===== src/rtl/cpu_pkg.sv =====
// Shared CPU control definitions: opcodes, ALU op codes, sequencer states, strobe bundle.
// Latency: n/a (types and constants only).
// Backpressure: n/a.
package cpu_pkg;

    localparam int CPU_ADDR_W = 4;
    localparam int CPU_OPC_W  = 4;

    localparam logic [3:0] OP_NOP = 4'h0;
    localparam logic [3:0] OP_LDA = 4'h1;
    localparam logic [3:0] OP_ADD = 4'h2;
    localparam logic [3:0] OP_SUB = 4'h3;
    localparam logic [3:0] OP_STA = 4'h4;
    localparam logic [3:0] OP_LDI = 4'h5;
    localparam logic [3:0] OP_JMP = 4'h6;
    localparam logic [3:0] OP_JZ  = 4'h7;
    localparam logic [3:0] OP_JC  = 4'h8;
    localparam logic [3:0] OP_HLT = 4'hF;

    localparam logic [1:0] ALU_PASS = 2'b00;
    localparam logic [1:0] ALU_ADD  = 2'b01;
    localparam logic [1:0] ALU_SUB  = 2'b10;

    typedef enum logic [2:0] {
        ST_FETCH     = 3'd0,
        ST_DECODE    = 3'd1,
        ST_EXEC      = 3'd2,
        ST_HALT      = 3'd3,
        ST_STEP_WAIT = 3'd4
    } state_e;

    // Everything the execute stage may assert in its single EXECUTE cycle.
    typedef struct packed {
        logic       acc_load_en;
        logic [1:0] alu_op;
        logic       alu_src_imm;
        logic       mem_we;
        logic       jump_en;
        logic       illegal_op;
        logic       is_hlt;
    } strobe_t;

endpackage


===== src/rtl/instr_decoder.sv =====
// Combinational opcode + flag decode into the execute strobe bundle.
// Latency: zero cycles (pure combinational).
// Backpressure: none; the caller decides when the strobes are used.
module instr_decoder
    import cpu_pkg::*;
#(
    parameter int OPC_W = CPU_OPC_W
) (
    input  logic [OPC_W-1:0] opcode,
    input  logic             zero_flag,
    input  logic             carry_flag,
    output strobe_t          strb
);

    // Opcode table; conditional jumps look at the flags live in this cycle.
    always_comb begin
        strb = '0;
        case (opcode)
            OPC_W'(OP_NOP): ;
            OPC_W'(OP_LDA): begin strb.acc_load_en = 1'b1; strb.alu_op = ALU_PASS; end
            OPC_W'(OP_ADD): begin strb.acc_load_en = 1'b1; strb.alu_op = ALU_ADD;  end
            OPC_W'(OP_SUB): begin strb.acc_load_en = 1'b1; strb.alu_op = ALU_SUB;  end
            OPC_W'(OP_STA): strb.mem_we = 1'b1;
            OPC_W'(OP_LDI): begin
                strb.acc_load_en = 1'b1;
                strb.alu_op      = ALU_PASS;
                strb.alu_src_imm = 1'b1;
            end
            OPC_W'(OP_JMP): strb.jump_en = 1'b1;
            OPC_W'(OP_JZ):  strb.jump_en = zero_flag;
            OPC_W'(OP_JC):  strb.jump_en = carry_flag;
            OPC_W'(OP_HLT): strb.is_hlt = 1'b1;
            default:        strb.illegal_op = 1'b1;
        endcase
    end

endmodule


===== src/rtl/instr_sequencer.sv =====
// Fetch/decode/execute sequencer: IR, 3-cycle FSM, one-cycle execute strobes. Option: INSTR_SEQUENCER_SINGLE_STEP_EN.
// Latency: 3 cycles per instruction (FETCH, DECODE, EXECUTE); HLT parks in HALTED until reset.
// Backpressure: none from downstream; halt freezes the counter (also while parked in STEP_WAIT).
module instr_sequencer
    import cpu_pkg::*;
#(
    parameter int ADDR_W = CPU_ADDR_W,
    parameter int OPC_W  = CPU_OPC_W
) (
    input  logic                    clk,
    input  logic                    reset,
`ifdef INSTR_SEQUENCER_SINGLE_STEP_EN
    input  logic                    step_mode,
    input  logic                    step_req,
`endif
    input  logic [OPC_W+ADDR_W-1:0] instr_in,
    input  logic                    zero_flag,
    input  logic                    carry_flag,
    output logic                    ir_load_en,
    output logic                    jump_en,
    output logic [ADDR_W-1:0]       jump_addr,
    output logic                    halt,
    output logic [OPC_W+ADDR_W-1:0] ir_out,
    output logic                    acc_load_en,
    output logic [1:0]              alu_op,
    output logic                    alu_src_imm,
    output logic                    mem_we,
    output logic                    illegal_op
);

    localparam int IW = OPC_W + ADDR_W;

    state_e           state_q, state_d;
    logic [IW-1:0]    ir_q, ir_d;
    logic [OPC_W-1:0] op_q, op_d;
    strobe_t          dec;

    instr_decoder #(.OPC_W(OPC_W)) u_dec (
        .opcode     (op_q),
        .zero_flag  (zero_flag),
        .carry_flag (carry_flag),
        .strb       (dec)
    );

    // Next state, IR capture in FETCH, opcode register in DECODE.
    always_comb begin
        state_d = state_q;
        ir_d    = ir_q;
        op_d    = op_q;
        case (state_q)
            ST_FETCH: begin
                ir_d    = instr_in;
                state_d = ST_DECODE;
            end
            ST_DECODE: begin
                op_d    = ir_q[IW-1 -: OPC_W];
                state_d = ST_EXEC;
            end
            ST_EXEC: begin
                if (dec.is_hlt) begin
                    state_d = ST_HALT;
                end else begin
`ifdef INSTR_SEQUENCER_SINGLE_STEP_EN
                    state_d = step_mode ? ST_STEP_WAIT : ST_FETCH;
`else
                    state_d = ST_FETCH;
`endif
                end
            end
            ST_HALT: state_d = ST_HALT;
            ST_STEP_WAIT: begin
`ifdef INSTR_SEQUENCER_SINGLE_STEP_EN
                state_d = step_req ? ST_FETCH : ST_STEP_WAIT;
`else
                state_d = ST_FETCH;
`endif
            end
            default: state_d = ST_FETCH;
        endcase
    end

    // State, IR and decoded-opcode registers with synchronous reset.
    always_ff @(posedge clk) begin
        if (reset) begin
            state_q <= ST_FETCH;
            ir_q    <= '0;
            op_q    <= '0;
        end else begin
            state_q <= state_d;
            ir_q    <= ir_d;
            op_q    <= op_d;
        end
    end

    // Strobes; forced quiet while reset is high so nothing leaks mid-instruction.
    always_comb begin
        ir_load_en  = 1'b0;
        jump_en     = 1'b0;
        halt        = 1'b0;
        acc_load_en = 1'b0;
        alu_op      = ALU_PASS;
        alu_src_imm = 1'b0;
        mem_we      = 1'b0;
        illegal_op  = 1'b0;
        if (!reset) begin
            case (state_q)
                ST_FETCH: ir_load_en = 1'b1;
                ST_EXEC: begin
                    jump_en     = dec.jump_en;
                    acc_load_en = dec.acc_load_en;
                    alu_op      = dec.alu_op;
                    alu_src_imm = dec.alu_src_imm;
                    mem_we      = dec.mem_we;
                    illegal_op  = dec.illegal_op;
                end
                ST_HALT:      halt = 1'b1;
                ST_STEP_WAIT: halt = 1'b1;
                default: ;
            endcase
        end
    end

    assign jump_addr = ir_q[ADDR_W-1:0];
    assign ir_out    = ir_q;

endmodule


===== config.mk =====
export PLATFORM = ihp-sg13g2
export DESIGN_NAME = instr_sequencer
export DESIGN_NICKNAME = d
export VERILOG_FILES = /design/src/rtl/cpu_pkg.sv /design/src/rtl/instr_decoder.sv /design/src/rtl/instr_sequencer.sv
export SDC_FILE = /design/constraint.sdc
export NUM_CORES = 1
export LEC_CHECK = 0
export BUFFER_PORTS_ARGS = -buffer_cell sg13g2_buf_2
export CORE_AREA = 18 18 81 84
export DETAILED_ROUTE_END_ITERATION = 12
export DIE_AREA = 0 0 99 102
export SYNTH_ARGS = -nofsm -noshare
export SYNTH_HDL_FRONTEND = slang
export SYNTH_HIERARCHICAL = 1
export SYNTH_SLANG_ARGS = --single-unit

===== constraint.sdc =====
create_clock -name clk -period 2.55 [get_ports clk]
set_clock_uncertainty 0.15 [all_clocks]
set_input_delay 0.255 -clock clk [delete_from_list [all_inputs] [get_ports clk]]
set_output_delay 0.255 -clock clk [all_outputs]
set_load 0.01 [all_outputs]

==> flow_summary_export.csv, run 1 <==
group,metric,value,unit
worst_setup_path,crit_path_max_fanout,8,
power,irDropWorstVdd,1.64,mV
clock_network,htree_levels,1,
detailed_routing,drc,0,
timing,hold_viol_final,0,
worst_setup_path,path_cells,"buf_1 -> nor4_1 -> a21o_1 -> and2_1 -> buf_2",
clock_network,cts.clk_slew.worst_paths,70,ps
synthesis,synth.top_cell.area_share,48.4,%
power,clkPwrFrac,14.7,%
clock_network,cts_buffers,3,
synthesis,muxShareOfSynthArea,0,%
synthesis,synth_cells,96,
worst_setup_path,reg2reg_depth,4,
power,internal_power,363,µW
worst_hold_path,holdCritPathClass,"in2reg",
clock_network,postCtsHoldBufs,0,
timing,setup_tns,0,ps
worst_setup_path,endpoint_kind,"primary output",
outcome,status,"finished clean",
timing,tightest_slew,180,ps
synthesis,synth.most_common_cell,"nand2_1",
clock_network,clockBufferDepth,2,
clock_network,cts_tree,"done",
place,place_area,1770,µm²
synthesis,synth_cell_types,23,
layout,final_area,1790,µm²
synthesis,avgSynthCellArea,14.8,µm²
place,gp_congestion,0.519,
power,seqPwrFrac,72.2,%
synthesis,yosys.area_share.simple,34.4,%
synthesis,synth_comb_area_leader,"simple AND/OR/NAND/NOR gates",
layout,nNetsFinal,156,
worst_setup_path,critPathKind,"reg2out",
worst_setup_path,startpoint_type,"flip-flop",
floorplan,die_h,102,µm
clock_network,post_cts_resized,0,
layout,syn_to_final_growth,26.6,%
clock_network,cts_root_buf,"buf_2",
floorplan,dieWidth,99,µm
worst_setup_path,rr_endpoint,"ir_out[0]",
timing,rsz0062_at_grt,"no",
timing,max_freq,743,MHz
synthesis,syn_area,1420,µm²
power,power_leakage,144,nW
synthesis,ys.flop_type,"dfrbpq_1",
floorplan,fp-row-count,17,
detailed_routing,first_iter_violations,50,
detailed_routing,avgViaCountPerCell,5.08,
place,dp_cells,139,
global_routing,overflow,0,
timing,setup_viol,0,
synthesis,yosys_register_bits,14,
clock_network,clock_latency,170,ps
power,power.density,248,nW/µm²
floorplan,initial_core_util,35.3,%
detailed_routing,routed-via-count,722,
floorplan,core_area,4010,µm²
layout,fillers,261,
layout,n_antenna_cell,0,
power,power_frac_comb,13.1,%
synthesis,synth_xor_area_share,0,%
synthesis,synth_seq_area_share,48.4,%
synthesis,synth_compound_area_share,10.9,%
global_routing,grt_pass1_wl,4.38,mm
floorplan,dieArea,10100,µm²
worst_setup_path,slowest_stage,"dfrbpq_1",
clock_network,cts_setup_buffers,0,
detailed_routing,wirelength,2.75,mm
timing,slew_violations,0,
clock_network,cts.sinks,14,
synthesis,yosys_warnings,4,
global_routing,grt_use_total,3.89,%
detailed_routing,wire_per_inst,19.4,µm
floorplan,tapCellCount,0,
timing,min_period_over_period,52.8,%
synthesis,synth_common_cells,"26 x nand2_1, 14 x a21oi_1, 14 x dfrbpq_1, 7 x and2_1, 5 x nor2_1",
worst_hold_path,min_to,"ir_out[2]",
power,swShare,18.5,%
flow_run,max-cap-violations,0,
place,post-dp-hpwl,2.27,mm
detailed_routing,ant_nets,0,
synthesis,synth_top_area_cell,"dfrbpq_1",
global_routing,antenna_found_initial,0,
worst_setup_path,worst_ep_arrival_time,940,ps
place,portBuffers,32,
power,power.switching,82.6,µW
worst_setup_path,r2r-start,"state_q[1]",
detailed_routing,dr.pass1.iters,4,
timing,period_needed,1350,ps
timing,drv_fanout,0,
worst_setup_path,cp.required,2140,ps
worst_setup_path,reg2reg_slack,1540,ps
global_routing,grt_pass1_vias,704,
layout,drive_gt1_share,30.3,%
worst_hold_path,hold_depth,3,
worst_hold_path,min_from,"instr_in[2]",
worst_setup_path,cpPeakStageDelay,210,ps
synthesis,netlist_top_cells_area,"dfrbpq_1 48%, nand2_1 13%, a21oi_1 9.0%, and2_1 4.5%, nor2_1 2.6%",
timing,max-slew-margin-rel,92.8,%
global_routing,grt_max_degree,9,
floorplan,pin_count,33,
layout,stdcell_count,142,
-- flip-flops by register name (all words and copies together), names as in the netlist --
signal / cells
ir_out: 8
op_q: 4
state_q: 2
-- metal layers --
layer / share of wire [%] / track usage (%) / up-vias / routed length (µm)
Metal5: 0 / 0 / - / 0
Metal4: 0.91 / 0 / 0 / 25
Metal3: 47 / 6.43 / 6 / 1290
Metal2: 52 / 9.40 / 315 / 1440
Metal1: - / - / 401 / -
-- power groups by stage --
stage | registers (mW) | logic, mW | clock network (mW)
global route | 0.323 | 0.0656 | 0.0758
finish | 0.322 | 0.0583 | 0.0656
detailed placement | 0.328 | 0.0589 | 0
floorplan | 0.329 | 0.0365 | 0
CTS | 0.321 | 0.0591 | 0.0690
global placement | 0.327 | 0.0577 | 0
-- layout by cell type (no fill, tap or decap) --
cell / count
nor2b_2: 1
nand2b_1: 3
nor3_1: 4
nor2_2: 2
tiehi: 14
and3_1: 1
or3_1: 1
buf_2: 35
nand2_1: 26
nor4_1: 1
and2_1: 7
dfrbpq_1: 14
inv_1: 2
a21o_1: 1
nand2b_2: 2
and4_2: 1
buf_1: 5
or2_2: 1
nand3_1: 1
a21oi_1: 14
a21oi_2: 1
nor2_1: 5
-- critical path, delay by kind of cell, from the launching register on --
family,cells,cell delay (ps)
flip-flops,1,210
AO/OA/AOI/OAI,1,110
AND/OR/NAND/NOR,2,230
buffers and inverters,2,220
-- through the flow --
stage               util (%)  hold WS [ps]  setup WS [ps]  total power [mW]
CTS                     44.8          85.7           1200             0.449
detailed placement      44.1           152           1410             0.387
floorplan                  -           155           1560             0.365
global placement        44.1           144           1430             0.385
global route            44.8          76.5           1090             0.464
finish                  44.8          90.1           1200             0.445
-- logic make-up after synthesis --
logic type             Yosys count
and+or+nand+nor                 56
DFF                             14
other                            1
buffers and inverters            9
AOI/OAI and AO/OA               16
-- cell type report --
type	instances	area [µm²]	share of cell area (%)
Clock buffer	3	27.2	1.52
Inverter	2	10.9	0.607
Multi-Input combinational cell	72	642	35.8
Sequential cell	14	686	38.2
Tie cell	14	102	5.66
Timing Repair Buffer	37	327	18.2
-- worst max path at each step --
stage                            to  slack [ps]       start
after floorplan             jump_en        1560     op_q[3]
after global placement      jump_en        1430  carry_flag
after detailed placement    jump_en        1410  carry_flag
after CTS                   jump_en        1200     op_q[0]
after global routing      alu_op[0]        1090     op_q[1]
final                       jump_en        1200     op_q[0]
No activity file was read; power rests on OpenSTA's default activity.
==> run 2, diff against run 1 <==
ABC_AREA = 1   (was default)
clock period = 1.4 ns   (was 2.55 ns; I/O delays follow)
==> run 2 against run 1 <==
Design area rose by 12%. Utilization rose by 5.4 points. Critical endpoint is now illegal_op. Sequential cell count did not move.
==> flow_summary_export.csv, run 2 <==
group,metric,value,unit
timing,slew_violations,0,
detailed_routing,first_iter_violations,16,
timing,rsz0062_at_grt,"no",
worst_setup_path,cpPeakStageDelay,360,ps
synthesis,synth_common_cells,"33 x nand2_1, 14 x dfrbpq_1, 13 x nand3_1, 13 x nor2b_1, 8 x inv_1",
synthesis,ys.flop_type,"dfrbpq_1",
layout,drive_gt1_share,26.8,%
power,p_total,873,µW
power,seqPwrFrac,68.9,%
synthesis,yosys_warnings,4,
layout,syn_to_final_growth,36.8,%
worst_setup_path,slowest_stage,"dlygate4sd3_1",
worst_setup_path,path_cells,"dlygate4sd3_1 -> buf_2 -> inv_8 -> nand3_1 -> buf_4 -> nor2b_1 -> buf_2",
clock_network,cts_buffers,3,
worst_setup_path,worst_ep_arrival_time,980,ps
floorplan,fp-row-count,17,
floorplan,pin_count,33,
layout,largest_register_ff_count,8,
synthesis,synth.most_common_cell,"nand2_1",
timing,drv_fanout,0,
power,power.switching,167,µW
synthesis,syn_area,1470,µm²
synthesis,synth.top_cell.area_share,46.7,%
power,internal_power,705,µW
detailed_routing,dr_wl_metal4,0,µm
place,post-dp-hpwl,2.25,mm
floorplan,die_h,102,µm
clock_network,cts_tree,"done",
detailed_routing,drc,0,
global_routing,grt_pass1_wl,4.80,mm
power,clkPwrFrac,13.2,%
detailed_routing,routed-via-count,749,
synthesis,synth_cells,110,
floorplan,initial_core_util,36.7,%
clock_network,cts.sinks,14,
worst_hold_path,hold_depth,2,
detailed_routing,ant_nets,0,
clock_network,htree_levels,1,
synthesis,yosys_register_bits,14,
power,irDropWorstVdd,6.34,mV
floorplan,core_area,4010,µm²
worst_setup_path,critPathKind,"in2out",
worst_setup_path,startpoint_type,"input port",
synthesis,netlist_top_cells_area,"dfrbpq_1 47%, nand2_1 16%, nand3_1 8.0%, nor2b_1 8.0%, inv_1 3.0%",
timing,hold_viol_final,0,
floorplan,dieWidth,99,µm
flow_run,max-cap-violations,0,
global_routing,grt_max_degree,9,
timing,min_period_over_period,91.0,%
synthesis,synth_cell_types,18,
detailed_routing,wirelength,2.82,mm
timing,max-slew-margin-rel,92.9,%
detailed_routing,route.metal3.wl,1.13,mm
worst_setup_path,crit_path_max_fanout,8,
floorplan,tapCellCount,0,
worst_hold_path,holdCritPathClass,"reg2reg",
layout,mostFrequentLayoutCell,"buf_2",
timing,setup_viol,0,
clock_network,post_cts_resized,0,
worst_setup_path,critPathMostFrequentCell,"buf_2",
worst_setup_path,cp.required,1110,ps
worst_setup_path,endpoint_kind,"primary output",
clock_network,cts.clk_slew.worst_paths,70,ps
synthesis,synth_seq_area_share,46.7,%
layout,nNetsFinal,178,
power,power_leakage,133,nW
power,power_frac_comb,17.8,%
timing,max_freq,785,MHz
timing,setup_tns,0,ps
place,portBuffers,32,
global_routing,grt_pass1_vias,815,
detailed_routing,highest_layer,"Metal3",
synthesis,avgSynthCellArea,13.4,µm²
worst_setup_path,reg2reg_depth,4,
timing,period_needed,1270,ps
detailed_routing,avgViaCountPerCell,4.57,
detailed_routing,metal2_length,1.69,mm
synthesis,synth_top_area_cell,"dfrbpq_1",
clock_network,cts_root_buf,"buf_2",
layout,final_cell_mix,"35 x buf_2, 33 x nand2_1, 14 x dfrbpq_1, 14 x tiehi",
floorplan,dieArea,10100,µm²
global_routing,grt_use_total,4.21,%
global_routing,overflow,0,
outcome,status,"finished clean",
place,gp_congestion,0.492,
detailed_routing,wire_per_inst,17.2,µm
clock_network,clockBufferDepth,2,
clock_network,clock_latency,170,ps
layout,n_antenna_cell,0,
power,power.density,434,nW/µm²
global_routing,antenna_found_initial,0,
timing,tightest_slew,177,ps
power,swShare,19.2,%
detailed_routing,dr.pass1.iters,3,
[run 2: worst paths after layout]
check,startpoint,end,slack (ps)
setup reg to reg,state_q[1],ir_out[0],430
hold / removal,ir_out[7],ir_out[7],160
setup / recovery,reset,illegal_op,130
hold reg to reg,ir_out[7],ir_out[7],160
[run 2: repair_timing]
action	in CTS	in global routing
setup buffers	0	1
hold buffers	9	0
setup endpoints to repair	0	7
hold endpoints to repair	9	0
[run 2: critical path: cells and delay by family]
family	cells	cell delay (ps)
AND/OR/NAND/NOR	2	140
buffers and inverters	5	700
[run 2: power groups by stage]
stage               clock network [mW]  logic [mW]  registers (mW)
global route                     0.137       0.176           0.604
floorplan                            0      0.0915           0.612
detailed placement                   0       0.140           0.613
global placement                     0       0.139           0.612
finish                           0.115       0.156           0.602
CTS                              0.125       0.156           0.601
[run 2: cell type report]
cell class                 count  area, µm²
tie                           14        102
timing repair buffer          44        466
inverter                      12       90.7
clock buffer                   3       27.2
fill                         256       2000
sequential                    14        686
multi-input combinational     77        639
[run 2: cells by family (layout without fill, tap and decap cells)]
logic type	after synthesis	after routing	synth area share, %
DFF	14	14	46.7
buffers and inverters	18	59	9.38
AOI/OAI and AO/OA	1	1	0.617
other	1	14	0.494
and+or+nand+nor	76	76	42.8
[run 2: metrics by stage]
step | instance area (µm²) | setup WS, ps | std cells | hold slack [ps] | utilization (%)
after CTS | 2000 | 17.5 | 163 | 166 | 49.8
final | 2010 | 126 | 164 | 158 | 50.1
after floorplan | 1560 | 565 | 123 | 48.7 | -
after global placement | 1820 | 424 | 151 | 135 | 45.4
after global routing | 2010 | 62.1 | 164 | 189 | 50.1
after detailed placement | 1820 | 397 | 151 | 143 | 45.4
[run 2: per-layer routing]
| layer | vias to the layer above | GRT usage [%] |
|---|---|---|
| Metal1 | 436 | - |
| Metal2 | 313 | 11.6 |
| Metal3 | 0 | 5.83 |
| Metal4 | 0 | 0 |
| Metal5 | - | 0 |
==> run 3, diff against run 2 <==
CORE_AREA = default   (was 18 18 81 84)
CORE_UTILIZATION = 30   (was default)
DIE_AREA = default   (was 0 0 99 102)
==> run 3 against run 2 <==
Final cell count decreased by 0.61%. Die area increased by 9.2%. Worst hold slack got worse by 110 ps. Maximum frequency increased by 7.5%. Non-clock buffer count decreased by 1. Largest power group unchanged.
==> flow_summary_export.csv, run 3 (synthesis results as in run 2) <==
group,metric,value,unit
outcome,status,"finished clean",
floorplan,fp-row-count,18,
detailed_routing,first_iter_violations,24,
timing,max_freq,844,MHz
worst_setup_path,r2r-start,"state_q[1]",
clock_network,cts_tree,"done",
place,post-dp-hpwl,2.27,mm
floorplan,dieWidth,105,µm
worst_setup_path,critPathKind,"reg2out",
flow_run,max-cap-violations,0,
floorplan,tapCellCount,0,
layout,syn_to_final_growth,36.9,%
clock_network,postCtsHoldBufs,9,
detailed_routing,drc,0,
worst_setup_path,cp.required,1110,ps
detailed_routing,ant_nets,0,
worst_setup_path,crit_path_max_fanout,7,
layout,final_cell_mix,"33 x nand2_1, 32 x buf_2, 14 x dfrbpq_1, 14 x tiehi",
power,power_leakage,180,nW
timing,hold_viol_final,0,
timing,period_needed,1190,ps
global_routing,grt_max_degree,9,
clock_network,cts_root_buf,"buf_4",
floorplan,pin_count,33,
timing,rsz0062_at_grt,"no",
global_routing,grt_pass1_wl,4.59,mm
place,portBuffers,32,
layout,largest_register_ff_count,8,
detailed_routing,dr_wl_metal4,21,µm
layout,mostFrequentLayoutCell,"nand2_1",
worst_hold_path,min_from,"reset",
worst_setup_path,startpoint_type,"flip-flop",
global_routing,grt_pass1_vias,754,
clock_network,cts_buffers,3,
place,dp_cells,151,
global_routing,grt_use_total,3.80,%
timing,slew_violations,0,
power,p_total,915,µW
floorplan,dieArea,11000,µm²
clock_network,post_cts_resized,0,
timing,drv_fanout,0,
global_routing,overflow,0,
timing,max-slew-margin-rel,89.6,%
clock_network,clock_latency,170,ps
worst_hold_path,holdCritPathClass,"in2reg",
floorplan,initial_core_util,31.0,%
worst_setup_path,cp-startpoint,"state_q[1]",
layout,stdcell_count,163,
clock_network,cts.sinks,14,
layout,nNetsFinal,177,
timing,setup_viol,0,
timing,setup_tns,0,ps
timing,min_period_over_period,84.7,%
detailed_routing,dr.pass1.iters,4,
global_routing,antenna_found_initial,0,
clock_network,cts.clk_slew.worst_paths,50,ps
layout,drive_gt1_share,26.4,%
layout,n_antenna_cell,0,
floorplan,core_area,4740,µm²
place,gp_congestion,0.587,
detailed_routing,metal2_length,1.54,mm
detailed_routing,wire_per_inst,17.6,µm
detailed_routing,routed-via-count,756,
clock_network,htree_levels,1,
floorplan,die_h,105,µm
power,power.density,455,nW/µm²
worst_setup_path,endpoint_kind,"primary output",
power,irDropWorstVdd,3.65,mV
timing,tightest_slew,262,ps
detailed_routing,wirelength,2.87,mm
detailed_routing,avgViaCountPerCell,4.64,
worst_setup_path,worst_ep_arrival_time,900,ps
detailed_routing,route.metal3.wl,1.31,mm
clock_network,cts_setup_buffers,0,
clock_network,clockBufferDepth,2,
[run 3: cell types whose count changed in the layout (fill, tap and decap cells not counted)]
cell,before,now
buf_4,1,3
buf_2,35,32
[run 3: report_power, final]
group          internal (mW)  switching (mW)
registers              0.583          0.0224
logic                 0.0827          0.0740
clock network         0.0789          0.0741
total                  0.745           0.171
[run 3: per-stage QoR]
step | hold WS [ps] | utilization (%) | worst slack [ps] | cell area, µm²
floorplan | 48.7 | - | 565 | 1560
global placement | 135 | 38.5 | 423 | 1820
detailed placement | 140 | 38.5 | 373 | 1820
CTS | 40.2 | 42.5 | 195 | 2010
global route | 51.1 | 42.5 | 75.6 | 2010
finish | 45.3 | 42.5 | 215 | 2010
[run 3: path summary, 6_finish.rpt]
| path | to | slack [ps] | cells after the start |
|---|---|---|---|
| setup reg to reg | ir_out[7] | 470 | 4 |
| hold reg to reg | ir_out[5] | 150 | 2 |
| setup / recovery | mem_we | 210 | 3 |
| hold / removal | op_q[1] | 50 | 4 |
[run 3: metal layers]
metal   vias up  part of all wire (%)  track usage, %
Metal1      437                     -               -
Metal2      311                    54            9.87
Metal3        8                    46            5.85
Metal4        0                  0.73               0
Metal5        -                     0               0
[run 3: final cells by class]
type	count	area [µm²]
Clock buffer	3	43.5
Sequential cell	14	686
Inverter	12	90.7
Fill cell	298	2720
Tie cell	14	102
Multi-Input combinational cell	77	639
Timing Repair Buffer	43	452
[run 3: critical path, stage by stage, from the launching register on]
cell	delay, ps
dfrbpq_1	240
nand3_1	270
nor2b_1	110
buf_2	110
